This run uses the IHP SG13G2 PDK with a modified .lib file. The gates' delay, capacitance and power values were changed, so the results differ from those of the original IHP SG13G2. The other PDK files (.lef, .gds, wire RC) are unchanged.

==> src/rtl/wb_arb_pkg.sv <==
// rtl/wb_arb_pkg.sv - shared types and constants for the writeback port arbiter
package wb_arb_pkg;

    typedef enum logic [1:0] {
        IDLE  = 2'd0,
        PEND  = 2'd1,
        FORCE = 2'd2
    } wb_arb_state_e;

    typedef struct packed {
        logic [31:0] data;
        logic [4:0]  dst_reg;
        logic        live;
    } llu_entry_t;

    localparam logic [4:0] REG_ZERO = 5'd0;

endpackage

==> src/rtl/wb_llu_fifo.sv <==
// rtl/wb_llu_fifo.sv - circular LLU result buffer with parallel register-match live-clear
module wb_llu_fifo
    import wb_arb_pkg::*;
#(
    parameter int DEPTH = 2,
    localparam int PW = $clog2(DEPTH),
    localparam int CW = PW + 1
) (
    input  logic            clk,
    input  logic            rst_n,
    input  logic            push,
    input  llu_entry_t      push_entry,
    input  logic            pop,
    input  logic            kill_en,
    input  logic [4:0]      kill_reg,
    output llu_entry_t      head,
    output logic [CW-1:0]   count,
    output logic            empty
);

    llu_entry_t    mem_q [DEPTH];
    llu_entry_t    mem_d [DEPTH];
    llu_entry_t    new_entry;
    logic [PW-1:0] wr_ptr_q, wr_ptr_d;
    logic [PW-1:0] rd_ptr_q, rd_ptr_d;
    logic [CW-1:0] count_q, count_d;

    always_comb begin
        mem_d     = mem_q;
        new_entry = push_entry;
        wr_ptr_d  = wr_ptr_q;
        rd_ptr_d  = rd_ptr_q;
        // A pipeline write supersedes every older result bound for the same register
        for (int i = 0; i < DEPTH; i++) begin
            if (kill_en && (mem_q[i].dst_reg == kill_reg)) begin
                mem_d[i].live = 1'b0;
            end
        end
        if (kill_en && (push_entry.dst_reg == kill_reg)) begin
            new_entry.live = 1'b0;
        end
        if (push) begin
            mem_d[wr_ptr_q] = new_entry;
            wr_ptr_d        = wr_ptr_q + 1'b1;
        end
        if (pop) begin
            rd_ptr_d = rd_ptr_q + 1'b1;
        end
        count_d = count_q + CW'(push) - CW'(pop);
    end

    always_ff @(posedge clk or negedge rst_n) begin
        if (!rst_n) begin
            for (int i = 0; i < DEPTH; i++) begin
                mem_q[i] <= '0;
            end
            wr_ptr_q <= '0;
            rd_ptr_q <= '0;
            count_q  <= '0;
        end else begin
            mem_q    <= mem_d;
            wr_ptr_q <= wr_ptr_d;
            rd_ptr_q <= rd_ptr_d;
            count_q  <= count_d;
        end
    end

    assign head  = mem_q[rd_ptr_q];
    assign count = count_q;
    assign empty = (count_q == '0);

endmodule

==> src/rtl/wb_port_arbiter.sv <==
// rtl/wb_port_arbiter.sv - register file write port arbiter, pipeline vs. queued LLU results
// Optional starvation guard (counter + FORCE stall) built when WB_ARB_STARVE_EN is defined.
module wb_port_arbiter
    import wb_arb_pkg::*;
#(
    parameter int DEPTH        = 2,
    parameter int STARVE_LIMIT = 8,
    localparam int CW = $clog2(DEPTH) + 1
) (
    input  logic          clk,
    input  logic          rst_n,
    input  logic [31:0]   WbData,
    input  logic [4:0]    WbReg,
    input  logic          WbWrite,
    input  logic          LluValid,
    output logic          LluReady,
    input  logic [31:0]   LluData,
    input  logic [4:0]    LluReg,
    output logic [31:0]   RfWriteData,
    output logic [4:0]    RfWriteReg,
    output logic          RfWrite,
    output logic          PipeStall,
    output logic [CW-1:0] QueueCount
);

    llu_entry_t    push_entry;
    llu_entry_t    head;
    logic [CW-1:0] count;
    logic          empty;
    logic          llu_ready;
    logic          push, pop;
    logic          pipe_want, pipe_grant;
    logic          head_live, head_grant;
    logic          pipe_stall;

    assign llu_ready  = (count < CW'(DEPTH));
    assign push       = LluValid && llu_ready;
    assign push_entry = '{data: LluData, dst_reg: LluReg, live: (LluReg != REG_ZERO)};

    // During a forced drain the pipeline write is dropped; upstream re-presents it
    assign pipe_want  = WbWrite && (WbReg != REG_ZERO);
    assign pipe_grant = pipe_want && !pipe_stall;
    assign head_live  = !empty && head.live;
    assign head_grant = head_live && !pipe_grant;
    assign pop        = !empty && (head_grant || !head.live);

    wb_llu_fifo #(
        .DEPTH (DEPTH)
    ) u_fifo (
        .clk        (clk),
        .rst_n      (rst_n),
        .push       (push),
        .push_entry (push_entry),
        .pop        (pop),
        .kill_en    (pipe_grant),
        .kill_reg   (WbReg),
        .head       (head),
        .count      (count),
        .empty      (empty)
    );

`ifdef WB_ARB_STARVE_EN
    localparam int SW = $clog2(STARVE_LIMIT) + 1;
    localparam logic [SW-1:0] STARVE_MAX = SW'(STARVE_LIMIT - 1);

    wb_arb_state_e state_q, state_d;
    logic [SW-1:0] starve_q, starve_d;
    logic [CW-1:0] count_nxt;

    assign count_nxt = count + CW'(push) - CW'(pop);

    always_ff @(posedge clk or negedge rst_n) begin
        if (!rst_n) begin
            state_q  <= IDLE;
            starve_q <= '0;
        end else begin
            state_q  <= state_d;
            starve_q <= starve_d;
        end
    end

    always_comb begin
        state_d  = state_q;
        starve_d = starve_q;
        case (state_q)
            IDLE: begin
                starve_d = '0;
                state_d  = (count_nxt != '0) ? PEND : IDLE;
            end
            PEND: begin
                if (pop) begin
                    starve_d = '0;
                end else if (head_live && !head_grant) begin
                    starve_d = starve_q + 1'b1;
                end
                if (count_nxt == '0) begin
                    state_d  = IDLE;
                    starve_d = '0;
                end else if (starve_d == STARVE_MAX) begin
                    state_d = FORCE;
                end
            end
            FORCE: begin
                starve_d = '0;
                state_d  = (count_nxt != '0) ? PEND : IDLE;
            end
            default: begin
                state_d  = IDLE;
                starve_d = '0;
            end
        endcase
    end

    always_comb begin
        pipe_stall = (state_q == FORCE);
    end
`else
    assign pipe_stall = 1'b0;
`endif

    always_comb begin
        RfWrite     = pipe_grant || head_grant;
        RfWriteReg  = REG_ZERO;
        RfWriteData = '0;
        if (pipe_grant) begin
            RfWriteReg  = WbReg;
            RfWriteData = WbData;
        end else if (head_grant) begin
            RfWriteReg  = head.dst_reg;
            RfWriteData = head.data;
        end
    end

    assign LluReady   = llu_ready;
    assign PipeStall  = pipe_stall;
    assign QueueCount = count;

endmodule
==> config.mk <==
export PLATFORM = ihp-sg13g2
export DESIGN_NAME = wb_port_arbiter
export DESIGN_NICKNAME = d
export VERILOG_FILES = /design/src/rtl/wb_arb_pkg.sv /design/src/rtl/wb_llu_fifo.sv /design/src/rtl/wb_port_arbiter.sv
export SDC_FILE = /design/constraint.sdc
export NUM_CORES = 1
export LEC_CHECK = 0
export BUFFER_PORTS_ARGS = -buffer_cell sg13g2_buf_1
export CAP_MARGIN = 20
export CORE_ASPECT_RATIO = 0.75
export CORE_UTILIZATION = 40
export DETAILED_ROUTE_END_ITERATION = 10
export GPL_TIMING_DRIVEN = 0
export LIB_FILES = /design/modified/sg13g2_stdcell_typ_1p20V_25C.lib
export PLACE_DENSITY = 0.66
export SYNTH_ARGS = -nofsm -noshare
export SYNTH_HDL_FRONTEND = slang
export SYNTH_SLANG_ARGS = --single-unit
==> constraint.sdc <==
create_clock -name clk -period 1.1 [get_ports clk]
set_clock_uncertainty 0.05 [all_clocks]
set_input_delay 0.11 -clock clk [delete_from_list [all_inputs] [get_ports clk]]
set_output_delay 0.11 -clock clk [all_outputs]
set_load 0.01 [all_outputs]
==> ihp-sg13g2_excerpts/config.mk <==
# From ihp-sg13g2/config.mk (excerpt)
# A value set with ?= is a default, which the design's own settings replace.
export DONT_USE_CELLS += \
sg13g2_lgcp_1 \
sg13g2_sighold \
sg13g2_slgcp_1 \
sg13g2_dfrbp_2
export CORE_MARGIN ?= 17.5
export PLACE_DENSITY ?= 0.65
export MIN_ROUTING_LAYER    ?= Metal2
export MAX_ROUTING_LAYER    ?= Metal5
==> ihp-sg13g2_excerpts/tech.lef <==
# From ihp-sg13g2/lef/sg13g2_tech.lef (excerpt)
LAYER Metal2
  TYPE ROUTING ;
  DIRECTION VERTICAL ;
  PITCH 0.48 ;
  WIDTH 0.20 ;
END Metal2
LAYER Metal3
  TYPE ROUTING ;
  DIRECTION HORIZONTAL ;
  PITCH 0.42 ;
  WIDTH 0.20 ;
END Metal3
LAYER Metal4
  TYPE ROUTING ;
  DIRECTION VERTICAL ;
  PITCH 0.48 ;
  WIDTH 0.20 ;
END Metal4
LAYER Metal5
  TYPE ROUTING ;
  DIRECTION HORIZONTAL ;
  PITCH 0.42 ;
  WIDTH 0.20 ;
END Metal5
# From ihp-sg13g2/lef/sg13g2_stdcell.lef (excerpt)
SITE CoreSite
  CLASS CORE ;
  SIZE 0.48 BY 3.78 ;
END CoreSite
==> ihp-sg13g2_excerpts/setRC.tcl <==
# From ihp-sg13g2/setRC.tcl (excerpt)
# kohm/um and pF/um, for estimates until the routed wires are extracted.
set_layer_rc -layer Metal2 -resistance 2.53519E-03 -capacitance 1.69121E-04
set_layer_rc -layer Metal3 -resistance 1.54329E-03 -capacitance 1.82832E-04
set_layer_rc -layer Metal4 -resistance 6.31424E-04 -capacitance 1.66454E-04
set_layer_rc -layer Metal5 -resistance 6.84051E-04 -capacitance 8.57431E-05
set_wire_rc -signal -resistance 2.07259E-03 -capacitance 1.73072E-04
set_wire_rc -clock -resistance 2.48603E-03 -capacitance 1.44812E-04
==> ihp-sg13g2_excerpts/modified/cells.lib <==
/* modified .lib (not the original values) */
/* Excerpt of the modified library that the flow read. It holds, for a selection of cell families,
   the type with the most total area after synthesis (run 1). Some cells of the worst setup path
   after layout (run 1) are included. Some of that path's arcs have their delay table, with only the
   index points near the path's slews and loads. The other tables are samples, cut to their first
   index points. Other cells, attributes and tables are omitted. */
/* /design/modified/sg13g2_stdcell_typ_1p20V_25C.lib (modified) */
library (sg13g2_stdcell_typ_1p20V_25C) {
  delay_model : table_lookup;
  capacitive_load_unit (1,pf);
  leakage_power_unit : "1pW";
  time_unit : "1ns";
  voltage_unit : "1V";
  nom_voltage : 1.2;
  power_lut_template (POWER_7x7ds1) {
    variable_1 : input_transition_time;
    variable_2 : total_output_net_capacitance;
  }
  lu_table_template (TIMING_DELAY_7x7ds1) {
    variable_1 : input_net_transition;
    variable_2 : total_output_net_capacitance;
  }
  power_lut_template (passive_POWER_7x1ds1) {
    variable_1 : input_transition_time;
  }
  cell (sg13g2_a21oi_2) {
    area : 14.5152;
    pin (Y) {
      direction : "output";
      function : "!((A1*A2)+B1)";
      timing () {
        related_pin : "A2";
        timing_sense : negative_unate;
        timing_type : combinational;
        cell_rise (TIMING_DELAY_7x7ds1) {
          index_1 ("0.0186, 0.0966");
          index_2 ("0.001, 0.0468");
          values ( \
            "0.0571148, 0.20801", \
            "0.0879744, 0.245119" \
          );
        }
      }
    }
    pin (A1) {
      direction : "input";
      capacitance : 0.00587117;
    }
    pin (A2) {
      direction : "input";
      capacitance : 0.00614108;
    }
    pin (B1) {
      direction : "input";
      capacitance : 0.00569651;
    }
  }
  cell (sg13g2_a221oi_1) {
    area : 14.5152;
    cell_leakage_power : 175.22;
    pin (Y) {
      direction : "output";
      function : "!((A1*A2)+(B1*B2)+C1)";
    }
    pin (A1) {
      direction : "input";
      capacitance : 0.00299622;
    }
    pin (A2) {
      direction : "input";
      capacitance : 0.00303249;
    }
    pin (B1) {
      direction : "input";
      capacitance : 0.00295378;
    }
    pin (B2) {
      direction : "input";
      capacitance : 0.0030508;
    }
    pin (C1) {
      direction : "input";
      capacitance : 0.00288446;
    }
  }
  cell (sg13g2_and2_1) {
    area : 9.072;
    cell_leakage_power : 147.243;
    pin (X) {
      direction : "output";
      function : "(A*B)";
      timing () {
        related_pin : "A";
        timing_sense : positive_unate;
        timing_type : combinational;
        cell_rise (TIMING_DELAY_7x7ds1) {
          index_1 ("0.0186, 0.0966, 0.174");
          index_2 ("0.001, 0.0234, 0.039");
          values ( \
            "0.108728, 0.221534, 0.293207", \
            "0.161519, 0.275922, 0.34747", \
            "0.196162, 0.31192, 0.383839" \
          );
        }
      }
    }
    pin (A) {
      direction : "input";
      capacitance : 0.00287309;
    }
    pin (B) {
      direction : "input";
      capacitance : 0.00286582;
    }
  }
  cell (sg13g2_buf_1) {
    area : 7.2576;
    cell_leakage_power : 201.88;
    pin (X) {
      direction : "output";
      function : "A";
    }
    pin (A) {
      direction : "input";
      capacitance : 0.00190125;
    }
  }
  cell (sg13g2_buf_16) {
    area : 45.36;
    pin (X) {
      direction : "output";
      function : "A";
      timing () {
        related_pin : "A";
        timing_sense : positive_unate;
        timing_type : combinational;
        cell_rise (TIMING_DELAY_7x7ds1) {
          index_1 ("0.0186, 0.0966");
          index_2 ("0.001, 0.3744");
          values ( \
            "0.0582084, 0.13514", \
            "0.0973544, 0.175527" \
          );
        }
      }
    }
    pin (A) {
      direction : "input";
      capacitance : 0.0143219;
    }
  }
  cell (sg13g2_dfrbpq_1) {
    area : 48.9888;
    cell_leakage_power : 709.617;
    pin (Q) {
      direction : "output";
      function : "IQ";
    }
    pin (CLK) {
      direction : "input";
      capacitance : 0.00221574;
      internal_power () {
        rise_power (passive_POWER_7x1ds1) {
          index_1 ("0.0186, 0.0966");
          values ( \
            "0.017233, 0.0166304" \
          );
        }
      }
    }
    pin (D) {
      direction : "input";
      capacitance : 0.0011357;
    }
    pin (RESET_B) {
      direction : "input";
      capacitance : 0.00406933;
    }
    ff (IQ,IQN) {
      clear : "RESET_B'";
      clocked_on : "CLK";
      next_state : "D";
    }
  }
  cell (sg13g2_dfrbpq_2) {
    area : 50.8032;
    pin (Q) {
      direction : "output";
      function : "IQ";
      timing () {
        related_pin : "CLK";
        timing_sense : non_unate;
        timing_type : rising_edge;
        cell_fall (TIMING_DELAY_7x7ds1) {
          index_1 ("0.0186, 0.0966");
          index_2 ("0.001, 0.0468");
          values ( \
            "0.166796, 0.229169", \
            "0.204373, 0.266674" \
          );
        }
      }
    }
    pin (CLK) {
      direction : "input";
      capacitance : 0.00222325;
    }
    pin (D) {
      direction : "input";
      capacitance : 0.00113862;
    }
    pin (RESET_B) {
      direction : "input";
      capacitance : 0.00410458;
    }
    ff (IQ,IQN) {
      clear : "RESET_B'";
      clocked_on : "CLK";
      next_state : "D";
    }
  }
  cell (sg13g2_inv_1) {
    area : 5.4432;
    cell_leakage_power : 64.2633;
    pin (Y) {
      direction : "output";
      function : "!(A)";
      timing () {
        related_pin : "A";
        timing_sense : negative_unate;
        timing_type : combinational;
        cell_rise (TIMING_DELAY_7x7ds1) {
          index_1 ("0.0186, 0.0966");
          index_2 ("0.001, 0.0234");
          values ( \
            "0.0226212, 0.0933866", \
            "0.0438167, 0.140117" \
          );
        }
      }
    }
    pin (A) {
      direction : "input";
      capacitance : 0.00329757;
    }
  }
  cell (sg13g2_mux2_1) {
    area : 18.144;
    cell_leakage_power : 445.874;
    pin (X) {
      direction : "output";
      function : "(!S*A0)+(S*A1)";
      timing () {
        related_pin : "A0";
        timing_sense : positive_unate;
        timing_type : combinational;
        cell_rise (TIMING_DELAY_7x7ds1) {
          index_1 ("0.0186, 0.0966");
          index_2 ("0.001, 0.0234");
          values ( \
            "0.0940926, 0.1782", \
            "0.136389, 0.220893" \
          );
        }
      }
      internal_power () {
        related_pin : "S";
        rise_power (POWER_7x7ds1) {
          index_1 ("0.0186, 0.0966, 0.174");
          index_2 ("0.001, 0.0234");
          values ( \
            "0.00889523, 0.00926822", \
            "0.00880572, 0.0091598", \
            "0.00877515, 0.00905984" \
          );
        }
      }
    }
    pin (A0) {
      direction : "input";
      capacitance : 0.00289177;
    }
    pin (A1) {
      direction : "input";
      capacitance : 0.00299999;
    }
    pin (S) {
      direction : "input";
      capacitance : 0.00525232;
    }
  }
  cell (sg13g2_nand2_1) {
    area : 7.2576;
    cell_leakage_power : 89.3702;
    pin (Y) {
      direction : "output";
      function : "!(A*B)";
      internal_power () {
        related_pin : "B";
        rise_power (POWER_7x7ds1) {
          index_1 ("0.0186, 0.0966");
          index_2 ("0.001, 0.0234");
          values ( \
            "0.00226342, 0.00243461", \
            "0.00208641, 0.00227666" \
          );
        }
      }
    }
    pin (A) {
      direction : "input";
      capacitance : 0.00219331;
    }
    pin (B) {
      direction : "input";
      capacitance : 0.00226337;
    }
  }
  cell (sg13g2_nand2_2) {
    area : 10.8864;
    pin (Y) {
      direction : "output";
      function : "!(A*B)";
      timing () {
        related_pin : "A";
        timing_sense : negative_unate;
        timing_type : combinational;
        cell_fall (TIMING_DELAY_7x7ds1) {
          index_1 ("0.0186, 0.0966");
          index_2 ("0.001, 0.0468");
          values ( \
            "0.0327556, 0.151615", \
            "0.0574238, 0.200464" \
          );
        }
      }
    }
    pin (A) {
      direction : "input";
      capacitance : 0.00424963;
    }
    pin (B) {
      direction : "input";
      capacitance : 0.00434198;
    }
  }
  cell (sg13g2_nor2b_1) {
    area : 9.072;
    cell_leakage_power : 269.634;
    pin (Y) {
      direction : "output";
      function : "!(A+!B_N)";
      timing () {
        related_pin : "A";
        timing_sense : negative_unate;
        timing_type : combinational;
        cell_rise (TIMING_DELAY_7x7ds1) {
          index_1 ("0.0186, 0.0966, 0.174");
          index_2 ("0.001, 0.0234");
          values ( \
            "0.0490976, 0.233642", \
            "0.0809732, 0.28267", \
            "0.0981567, 0.329155" \
          );
        }
      }
    }
    pin (A) {
      direction : "input";
      capacitance : 0.00306965;
    }
    pin (B_N) {
      direction : "input";
      capacitance : 0.00237923;
    }
  }
  cell (sg13g2_o21ai_1) {
    area : 9.072;
    cell_leakage_power : 135.505;
    pin (Y) {
      direction : "output";
      function : "!((A1+A2)*B1)";
      timing () {
        related_pin : "A2";
        timing_sense : negative_unate;
        timing_type : combinational;
        cell_rise (TIMING_DELAY_7x7ds1) {
          index_1 ("0.0186, 0.0966");
          index_2 ("0.001, 0.0234");
          values ( \
            "0.061408, 0.227182", \
            "0.0922923, 0.264592" \
          );
        }
      }
    }
    pin (A1) {
      direction : "input";
      capacitance : 0.00387728;
    }
    pin (A2) {
      direction : "input";
      capacitance : 0.00384169;
    }
    pin (B1) {
      direction : "input";
      capacitance : 0.00369107;
    }
  }
  cell (sg13g2_or2_1) {
    area : 9.072;
    cell_leakage_power : 225.194;
    pin (X) {
      direction : "output";
      function : "(A+B)";
      timing () {
        related_pin : "A";
        timing_sense : positive_unate;
        timing_type : combinational;
        cell_rise (TIMING_DELAY_7x7ds1) {
          index_1 ("0.0186, 0.0966");
          index_2 ("0.001, 0.0234");
          values ( \
            "0.0958234, 0.20798", \
            "0.159002, 0.272048" \
          );
        }
      }
    }
    pin (A) {
      direction : "input";
      capacitance : 0.00207375;
    }
    pin (B) {
      direction : "input";
      capacitance : 0.00192958;
    }
  }
  cell (sg13g2_tielo) {
    area : 7.2576;
    cell_leakage_power : 68.2606;
    pin (L_LO) {
      direction : "output";
      function : "0";
    }
  }
  cell (sg13g2_xor2_1) {
    area : 14.5152;
    cell_leakage_power : 247.655;
    pin (X) {
      direction : "output";
      function : "(A^B)";
      timing () {
        related_pin : "A";
        timing_sense : non_unate;
        timing_type : combinational;
        cell_rise (TIMING_DELAY_7x7ds1) {
          index_1 ("0.0186, 0.0966");
          index_2 ("0.001, 0.0234, 0.039");
          values ( \
            "0.0710587, 0.230707, 0.34005", \
            "0.105681, 0.270758, 0.380457" \
          );
        }
      }
    }
    pin (A) {
      direction : "input";
      capacitance : 0.00459622;
    }
    pin (B) {
      direction : "input";
      capacitance : 0.00410849;
    }
  }
}
The following results are with the modified .lib, not the original.
### After elaboration in Yosys (flattened, before gate mapping)

Cells that the tools add are included.

| word-level totals | value |
|---|---|
| flip-flop bits (word level) | 80 |
| output and inout bits | 42 |
| word-level logic and storage cells | 53 |

| cells by class | value |
|---|---|
| $add $sub $neg | 4 |
| magnitude comparators | 4 |
| equality and inequality tests | 3 |
| mux-type cells | 14 |
| bitwise gates (word level) | 2 |
| reductions and logical operators | 17 |

Operators by type and width:

| cell | count |
|---|---|
| two-way mux 38 bit | 4 |
| bitwise mux 76 bit | 1 |
| two-way mux 32 bit | 2 |
| two-way mux 39 bit | 1 |
| demux 38 bit (select 1 bit) | 1 |
| equality test 5 bit | 3 |
| two-way mux 5 bit | 2 |
| nonzero test 5 bit | 2 |
| logical AND 1 bit | 9 |
| greater-or-equal comparator 2 bit (second input constant) | 2 |
| inverter 1 -> 2 bit | 2 |
| zero test 1 bit | 3 |
| two-way mux 1 bit | 3 |
| adder 1 bit (second input constant) | 2 |
| adder 2 x 1 -> 2 bit | 1 |
| zero test 2 bit | 1 |
| logical OR 1 bit | 2 |
| < comparator 2 x 1 -> 1 bit (second input constant) | 1 |
| < comparator 2 bit (second input constant) | 1 |
| subtractor 2 x 1 -> 2 bit | 1 |

### Logic depth before layout (Yosys ltp)

Gate-level depths: netlist (run 1).

| depth | value |
|---|---|
| depth after elaboration | 9 |
| depth in mapped cells | 7 |

### Modules after synthesis

Synthesis (run 1) repeated with hierarchy kept, for this count alone.

| second synthesis, totals | value |
|---|---|
| cells, all modules | 349 |
| area total of the unflattened synthesis | 7952.5 um^2 |

By module, submodules not included:

| module | times used | cells each | area an instance (um^2) | seq. area each (um^2) |
|---|---|---|---|---|
| wb_llu_fifo | 1 | 245 | 6611.6 | 3919.1 |
| wb_port_arbiter | 1 | 104 | 1340.8 | 0.0 |

### Worst setup path after synthesis (run 1)

OpenSTA, ideal clock, no wires.

| timing | value |
|---|---|
| path type | register to register |
| from | register u_fifo.count_q[1], in the netlist u_fifo.count[1] |
| to | register u_fifo.mem_q[38] in the netlist's numbering |
| arrival | 1.001 ns |
| required time | 0.930 ns |
| setup slack | -0.071 ns |
| cell stages (with the launch flop) | 7 |
| path through | dfrbpq_1 nand2b_1 buf_2 or2_1 buf_1 and2_1 a21o_1 |

RTL lines:

| item | line | source |
|---|---|---|
| from (decl) | wb_llu_fifo.sv:26 | `logic [CW-1:0] count_q, count_d;` |
| from (signal assigned) | wb_llu_fifo.sv:64 | `count_q <= count_d;` |
| to (signal assigned) | wb_llu_fifo.sv:61 | `mem_q <= mem_d;` |
| to (decl) | wb_llu_fifo.sv:21 | `llu_entry_t mem_q [DEPTH];` |

### Worst setup path in the final report (run 1)

| timing | value |
|---|---|
| from | register u_fifo.rd_ptr_q |
| to | output port RfWriteData[29] |

| between the ends | value |
|---|---|
| cells in the longest elaborated chain, start to end | 8 |

Ends and longest elaborated chain:

| item | line | source |
|---|---|---|
| from (decl) | wb_llu_fifo.sv:25 | `logic [PW-1:0] rd_ptr_q, rd_ptr_d;` |
| from (signal assigned) | wb_llu_fifo.sv:63 | `rd_ptr_q <= rd_ptr_d;` |
| inverter 1 -> 2 bit (implied by the code) * | wb_llu_fifo.sv:68 | `assign head = mem_q[rd_ptr_q];` |
| two-way mux 38 bit (implied by the code) * (3 in a row) | wb_llu_fifo.sv:68 |  |
| logical AND 1 bit | wb_port_arbiter.sv:43 | `assign head_live = !empty && head.live;` |
| logical AND 1 bit | wb_port_arbiter.sv:44 | `assign head_grant = head_live && !pipe_grant;` |
| two-way mux 32 bit * | wb_port_arbiter.sv:128 | `end else if (head_grant) begin` |
| two-way mux 32 bit * | wb_port_arbiter.sv:125 | `if (pipe_grant) begin` |
| to (decl) | wb_port_arbiter.sv:19 | `output logic [31:0] RfWriteData,` |

Mark *: on every way between the ends. The rest lies on a longest branch, timed or not. The select of a mux whose other input is x is not followed.

### Cells and area after synthesis (run 1), for the excerpt's cell types

Instances and area:

| cell | count | total area (um^2) |
|---|---|---|
| dfrbpq_1 | 80 | 3919.1 |
| mux2_1 | 106 | 1923.3 |
| nand2_1 | 73 | 529.8 |
| o21ai_1 | 39 | 353.8 |
| xor2_1 | 11 | 159.7 |
| buf_1 | 19 | 137.9 |
| a221oi_1 | 5 | 72.6 |
| nor2b_1 | 6 | 54.4 |
| a21oi_2 | 2 | 29.0 |
| and2_1 | 3 | 27.2 |
| or2_1 | 3 | 27.2 |
| inv_1 | 4 | 21.8 |
| tielo | 1 | 7.3 |
| types not in the excerpt (14) | 45 | 522.5 |
| all cells | 397 | 7785.6 |

### Cell delays on the worst setup path of the routed design (run 1)

Extracted parasitics: loads include the wires, and delays are computed at the effective capacitance, not at the whole load.

| start of the path | value |
|---|---|
| path type | register to output |
| clock arrival at the launching flip-flop | 0.2767 ns |

Arcs:

| cell | timing arc | transitions | wire delay to the input (ns) | input slew (ns) | fanout | load (pF) | arc delay (ns) |
|---|---|---|---|---|---|---|---|
| dfrbpq_2 | CLK->Q | rise->fall | 0.0000 | 0.0274 | 2 | 0.0203 | 0.1971 |
| buf_16 | A->X | fall->fall | 0.0004 | 0.0438 | 5 | 0.0230 | 0.0822 |
| nand2b_2 | A_N->Y | fall->fall | 0.0002 | 0.0219 | 2 | 0.0116 | 0.1296 |
| a21oi_2 | A2->Y | fall->rise | 0.0001 | 0.0598 | 5 | 0.0296 | 0.1693 |
| buf_2 | A->X | rise->rise | 0.0006 | 0.1652 | 2 | 0.0150 | 0.1426 |
| buf_8 | A->X | rise->rise | 0.0003 | 0.0478 | 3 | 0.0215 | 0.0812 |
| buf_16 | A->X | rise->rise | 0.0002 | 0.0261 | 8 | 0.0433 | 0.0706 |
| nand2_2 | A->Y | rise->fall | 0.0003 | 0.0255 | 1 | 0.0064 | 0.0492 |
| o21ai_1 | A2->Y | fall->rise | 0.0001 | 0.0404 | 1 | 0.0039 | 0.0919 |
| buf_2 | A->X | rise->rise | 0.0000 | 0.0890 | 1 | 0.0157 | 0.1170 |

| end of the path | value |
|---|---|
| arrival | 1.4099 ns |
| required time | 0.9400 ns |
| setup slack | -0.4699 ns |

The following results are with the modified .lib, not the original.
==> impl_metrics.py, run 1 <==
metrics = {
    "clocking": {
        "root_buffer": "sg13g2_buf_8",
        "number_of_buffers_between_clock_root_and_the_deepest_sink": 2,
        "numCtsBuffers": 17,
        "clkTransAtPathRegs_ps": 30,
        "h-tree-depth": 4,
        "tritoncts": "built",
        "numClockSinks": 80,
        "worst_skew_pair.late_latency_ps": 280,
    },
    "route": {
        "wl_metal2_um": 9330,
        "detailroute.wirelength.metal4_um": 179,
        "first_pass_iters": 4,
        "via_per_inst": 5.65,
        "wl_per_cell_um": 29.5,
        "drt-total-wl_um": 18400,
        "detail-route-antenna-nets": 0,
        "vias": 3524,
        "metal3_wirelength_um": 8920,
        "drcViolationCount": 0,
        "detailedRoute.firstIterationViolations": 164,
    },
    "critical_path": {
        "critical_path_depth": 9,
        "buffer_and_inverter_count_on_the_worst_path": 5,
        "worstPathArrival_ps": 1410,
        "critical-path-slowest-cell": "sg13g2_dfrbpq_2",
        "worst_path_maximum_fanout": 8,
        "cpPeakStageDelay_ps": 200,
        "cpLargestDelayFamily": "buffers and inverters",
        "reg_to_reg_critical_path_endpoint": "u_fifo.count[0]",
        "worstSetupEndpointType": "output port",
        "worstPathRequired_ps": 940,
        "crit_path_start": "u_fifo.rd_ptr_q",
        "critPathKind": "register to output port",
        "worst_setup_path_start_kind": "register",
        "ff2ff_setup_slack_ps": -280,
        "timing.reg2reg.worst_path_depth": 7,
        "worstPathCellList": "buf_16, nand2b_2, a21oi_2, buf_2, buf_8, buf_16, nand2_2, o21ai_1, buf_2",
        "reg2reg_from": "u_fifo.rd_ptr_q",
    },
    "worst_hold_path": {
        "holdPathStages": 2,
        "timing.hold.worst.start": "LluData[12]",
        "min_to": "u_fifo.mem_q[56]",
        "min-delay-path-class": "primary input to register",
    },
    "power_and_ir_drop": {
        "internal-power_mw": 17.4,
        "power-per-cell-area_nw_per_um2": 1830,
        "vdd_ir_drop_max_mv": 26.4,
        "total_leakage_power_nw": 768,
        "power.net_switching_mw": 3.46,
        "total_power_mw": 20.9,
        "clock_power_share_pct": 19.6,
        "swShare_pct": 16.6,
        "power.sequential.fraction_pct": 47.1,
        "portion_of_total_power_attributed_to_combinational_logic_pct": 33.3,
    },
    "timing": {
        "fanout_violations": 1,
        "setup_repair_after_global_routing_missed_its_margin": "yes",
        "timing.fmax_ghz": 0.637,
        "final_hold_viol_count": 0,
        "final-max-slew-violation-count": 0,
        "period_minus_slack_ps": 1570,
        "min_period_over_period_pct": 143,
        "worst_slew_pin_slew_ps": 311,
        "setup_total_neg_slack_ps": -21540,
        "setup_slack_ps": -470,
        "slew-limit-headroom_pct": 87.6,
        "setup_viol": 104,
    },
    "placed_design": {
        "placement.io_buffers": 112,
        "globalplace.congestion": 0.560,
        "pre_cts_ws_ps": -729,
        "dpl.hpwl_um": 13600,
    },
    "floorplan": {
        "coreArea_um2": 18800,
        "die_w_um": 196,
        "core.rowCount": 31,
        "pin_count": 120,
        "taps": 0,
        "die_area_um2": 30600,
        "dieHeight_um": 156,
        "initial_util_pct": 41.3,
    },
    "job": {
        "max_capacitance_violation_total": 0,
    },
    "global_routing": {
        "grtUsageTotal_pct": 7.95,
        "largest_net_degree_at_the_start_of_global_routing": 17,
        "number_of_antenna_violations_at_the_first_check_in_global_routing": 0,
        "overflow": 0,
        "grt_pass1_wl_um": 27500,
        "vias_in_the_first_global_route": 3911,
    },
    "status": {
        "outcome": "finished with violations",
        "violations": "fanout limit, setup timing",
    },
    "cells_and_area": {
        "insertedDiodeCount": 0,
        "syn_to_final_growth_pct": 46.7,
        "post_route_cells_drive_above_1_share_pct": 26.1,
        "finalNetCount": 704,
        "finish.utilization_pct": 60.6,
        "nFillCells": 953,
    },
    "synth": {
        "synth.ff_latch_count": 80,
        "ys_warnings": 1,
        "yosysTopAreaCellShare_pct": 50.3,
        "postSynthCellCount": 397,
        "synth.area.top_cells": "sg13g2_dfrbpq_1 (50%), sg13g2_mux2_1 (25%), sg13g2_nand2_1 (6.8%)",
        "syn-num-nets": 475,
        "yosys.area.top_type": "sg13g2_dfrbpq_1",
        "synth_area_um2": 7790,
        "syn_area_per_cell_um2": 19.6,
        "synth-seq-area-share_pct": 50.3,
        "ys_types": 27,
    },
}
layout by cell type (no fill, tap or decap):
cell	n
sg13g2_inv_1	3
sg13g2_xor2_1	11
sg13g2_and3_1	1
sg13g2_and2_1	3
sg13g2_a21oi_1	5
sg13g2_nor2_2	3
sg13g2_or2_1	3
sg13g2_dfrbpq_1	78
sg13g2_nand2_1	42
sg13g2_o21ai_1	39
sg13g2_buf_4	6
sg13g2_dfrbpq_2	2
sg13g2_nand2b_1	2
sg13g2_nand2_2	31
sg13g2_nor4_1	2
sg13g2_inv_4	1
sg13g2_buf_1	127
sg13g2_tielo	1
sg13g2_nand2b_2	1
sg13g2_dlygate4sd3_1	14
sg13g2_a221oi_1	5
sg13g2_nand4_1	2
sg13g2_nor4_2	1
sg13g2_nor2b_1	6
sg13g2_buf_8	25
sg13g2_buf_2	58
sg13g2_mux2_1	106
sg13g2_a21o_1	2
sg13g2_a21oi_2	2
sg13g2_nor3_1	2
sg13g2_xnor2_1	5
sg13g2_buf_16	33
sg13g2_nand3_1	2
kinds of logic after synthesis:
logic type                synth area share (%)
and+or+nand+nor                           10.3
buffers and inverters                     4.82
other                                   0.0932
AOI/OAI and AO/OA                         6.76
muxes                                     24.7
xor gates and xnor gates                  2.98
DFF                                       50.3
power by group through the flow:
| stage | combinational [mW] | sequential [mW] | clock, mW |
|---|---|---|---|
| after floorplan | 3.12 | 9.66 | 0 |
| after global placement | 4.04 | 9.80 | 0 |
| after detailed placement | 4.25 | 9.81 | 0 |
| after CTS | 6.10 | 9.81 | 4.13 |
| after global routing | 7.40 | 9.94 | 4.26 |
| final | 6.95 | 9.82 | 4.10 |
cell usage after synthesis, drive strengths merged:
cell	number
mux2	106
dfrbpq	80
nand2	73
o21ai	39
buf	36
xor2	11
a21oi	7
nor2b	6
a221oi	5
xnor2	5
inv	4
and2	3
nand2b	3
nor2	3
nor4	3
or2	3
a21o	2
nand3	2
nand4	2
nor3	2
and3	1
tielo	1
worst max-delay path by stage:
stage / end
after floorplan: u_fifo.mem_q[44]
after detailed placement: RfWriteData[14]
after global placement: u_fifo.mem_q[24]
after CTS: RfWriteData[23]
final: RfWriteData[29]
after global routing: RfWriteData[22]
sequential cells by signal, summed over array words and instances (netlist names):
name / count
u_fifo.count: 2
u_fifo.mem_q: 76
u_fifo.rd_ptr_q: 1
u_fifo.wr_ptr_q: 1
cell type report:
cell class / count / area, µm² / area share, %
clock buffer: 17 / 749 / 6.56
sequential: 80 / 3920 / 34.4
tie: 1 / 7.26 / 0.0636
timing repair buffer: 216 / 2620 / 22.9
multi-input combinational: 276 / 3610 / 31.6
inverter: 4 / 27.2 / 0.238
buffer: 30 / 483 / 4.23
metrics by stage:
step | hold WS, ps | cell area [µm²] | instances
after floorplan | 157 | 7830 | 397
after CTS | 0.858 | 10800 | 599
final | 7.80 | 11400 | 624
after detailed placement | 259 | 8910 | 545
after global placement | 250 | 8650 | 509
after global routing | -6.72 | 11400 | 624
timing repair:
| item | 4_1_cts | 5_1_grt |
|---|---|---|
| gates resized for setup | 147 | 54 |
| setup endpoints to repair | 104 | 105 |
| endpoints found under the hold margin | 18 | 3 |
| pin swaps | 15 | 6 |
| setup buffers | 34 | 30 |
| hold buffers | 12 | 2 |
routing by layer:
layer   track usage [%]  share of wire (%)  vias up
Metal1                -                  -     1883
Metal2             18.4                 51     1608
Metal3             13.9                 48       33
Metal4                0               0.97        0
Metal5                0                  0        -
Power figures use the tool's default switching activity.
==> run 2, diff against run 1 <==
--- a/config.mk
+++ b/config.mk
@@ -9,6 +9,7 @@
 export CAP_MARGIN = 20
 export CORE_ASPECT_RATIO = 0.75
 export CORE_UTILIZATION = 40
+export CTS_BUF_LIST = sg13g2_buf_8
 export DETAILED_ROUTE_END_ITERATION = 10
 export GPL_TIMING_DRIVEN = 0
 export LIB_FILES = /design/modified/sg13g2_stdcell_typ_1p20V_25C.lib
The following results are with the modified .lib, not the original.
==> impl_metrics.py, run 2 (synthesis gave the netlist of run 1 again) <==
metrics = {
    "placed_design": {
        "globalplace.congestion": 0.560,
        "placedCellCount": 545,
        "placement.io_buffers": 112,
        "dpl.hpwl_um": 13600,
    },
    "critical_path": {
        "worstPathRequired_ps": 940,
        "worst_setup_path_start_kind": "register",
        "worst_path_maximum_fanout": 8,
        "critPathKind": "register to output port",
        "worstSetupEndpointType": "output port",
        "worstPathArrival_ps": 1370,
    },
    "cells_and_area": {
        "top_library_cells_by_usage_in_the_layout_fill_and_taps_aside": "sg13g2_buf_1 (125), sg13g2_mux2_1 (106), sg13g2_dfrbpq_1 (78), sg13g2_buf_2 (56), sg13g2_buf_8 (45)",
        "multi_input_area_um2": 3610,
        "nFillCells": 987,
        "regArea_um2": 3920,
        "flip_flop_count_of_the_largest_register_all_copies_and_words_added": 76,
        "post_route_cells_drive_above_1_share_pct": 27.2,
        "layout.cells.non_filler": 611,
        "finish.utilization_pct": 57.9,
        "finalNetCount": 691,
        "top_register": "u_fifo.mem_q",
        "layout_commonest_cell": "sg13g2_buf_1",
        "insertedDiodeCount": 0,
        "syn_to_final_growth_pct": 40.2,
    },
    "floorplan": {
        "coreArea_um2": 18800,
        "die_area_um2": 30600,
        "dieHeight_um": 156,
        "core.rowCount": 31,
        "pin_count": 120,
        "taps": 0,
        "initial_util_pct": 41.3,
        "die_w_um": 196,
    },
    "route": {
        "wl_per_cell_um": 29.6,
        "first_pass_iters": 4,
        "drcViolationCount": 0,
        "detailedRoute.firstIterationViolations": 200,
        "via_per_inst": 5.66,
        "drt-total-wl_um": 18100,
        "detail-route-antenna-nets": 0,
        "vias": 3461,
    },
    "job": {
        "max_capacitance_violation_total": 0,
    },
    "timing": {
        "period_minus_slack_ps": 1530,
        "final_hold_viol_count": 0,
        "setup_viol": 101,
        "worst_slew_pin_slew_ps": 334,
        "setup_slack_ps": -427,
        "fanout_violations": 1,
        "min_period_over_period_pct": 139,
        "slew-limit-headroom_pct": 86.7,
        "final-max-slew-violation-count": 0,
        "timing.fmax_ghz": 0.655,
        "setup_repair_after_global_routing_missed_its_margin": "yes",
    },
    "clocking": {
        "root_buffer": "sg13g2_buf_8",
        "numClockSinks": 80,
        "postCtsHoldBufs": 0,
        "number_of_buffers_between_clock_root_and_the_deepest_sink": 2,
        "numCtsBuffers": 17,
        "clkTransAtPathRegs_ps": 30,
        "worst_skew_pair.late_latency_ps": 220,
        "h-tree-depth": 4,
        "tritoncts": "built",
    },
    "global_routing": {
        "largest_net_degree_at_the_start_of_global_routing": 17,
        "number_of_antenna_violations_at_the_first_check_in_global_routing": 0,
        "grt_pass1_wl_um": 27200,
        "grtUsageTotal_pct": 7.90,
        "overflow": 0,
        "vias_in_the_first_global_route": 3900,
    },
    "power_and_ir_drop": {
        "vdd_ir_drop_max_mv": 21.4,
        "power-per-cell-area_nw_per_um2": 1750,
        "total_leakage_power_nw": 780,
    },
    "status": {
        "violations": "fanout limit, setup timing",
        "outcome": "finished with violations",
    },
    "worst_hold_path": {
        "min-delay-path-class": "primary input to register",
    },
}
run 2: routing by layer:
layer | global-route usage, % | wire (µm) | vias to the layer above
Metal1 | - | - | 1856
Metal2 | 17.9 | 9050 | 1572
Metal3 | 14.1 | 8820 | 33
Metal4 | 0 | 206 | 0
Metal5 | 0 | 0 | -
run 2: worst max-delay path, stage by stage, from the launching register on:
cell and delay, ps:
sg13g2_dfrbpq_2 200, sg13g2_buf_16 80, sg13g2_nand2b_1 130, sg13g2_a21oi_2 170
sg13g2_buf_2 140, sg13g2_buf_8 80, sg13g2_buf_16 70, sg13g2_nand2_2 50
sg13g2_o21ai_1 90, sg13g2_buf_2 120
run 2: layout make-up:
| cell class | instances | area share, % |
|---|---|---|
| Sequential cell | 80 | 35.9 |
| Multi-Input combinational cell | 276 | 33.1 |
| Timing Repair Buffer | 202 | 22.0 |
| Buffer | 31 | 4.97 |
| Clock buffer | 17 | 3.67 |
| Inverter | 4 | 0.249 |
| Tie cell | 1 | 0.0665 |
run 2: through the flow:
step | worst slack (ps) | hold WS [ps] | setup TNS (ps) | cell area (µm²) | total power [mW]
finish | -427 | 63.8 | -18730 | 10900 | 19.1
global route | -516 | 50.2 | -25410 | 10900 | 19.9
CTS | -425 | 45.0 | -17750 | 10400 | 18.4
detailed placement | -729 | 259 | -45210 | 8910 | 14.1
global placement | -1000 | 250 | -100620 | 8650 | 13.8
floorplan | -21.7 | 157 | -678 | 7830 | 12.8
run 2: final timing paths:
path,startpoint,slack (ps),to,cells past startpoint
min,LluData[9],60,u_fifo.mem_q[53],2
min reg2reg,u_fifo.mem_q[2],260,u_fifo.mem_q[2],2
max,u_fifo.rd_ptr_q,-430,RfWriteData[28],9
max in group asynchronous,rst_n,310,u_fifo.mem_q[40],4
min in group asynchronous,rst_n,320,u_fifo.mem_q[5],3
max reg2reg,u_fifo.rd_ptr_q,-330,u_fifo.count[0],8
run 2: timing repair:
action | in CTS | in global routing
setup endpoints to repair | 108 | 110
gates resized for setup | 158 | 54
setup buffers | 38 | 26
endpoints found under the hold margin | 0 | 0
pin swaps | 18 | 12
cloned | 0 | 0
run 2: report_power, final:
| group | internal [mW] | switching (mW) |
|---|---|---|
| Combinational | 4.89 | 2.06 |
| Clock | 1.69 | 0.663 |
| Sequential | 9.26 | 0.551 |
| Total | 15.8 | 3.27 |
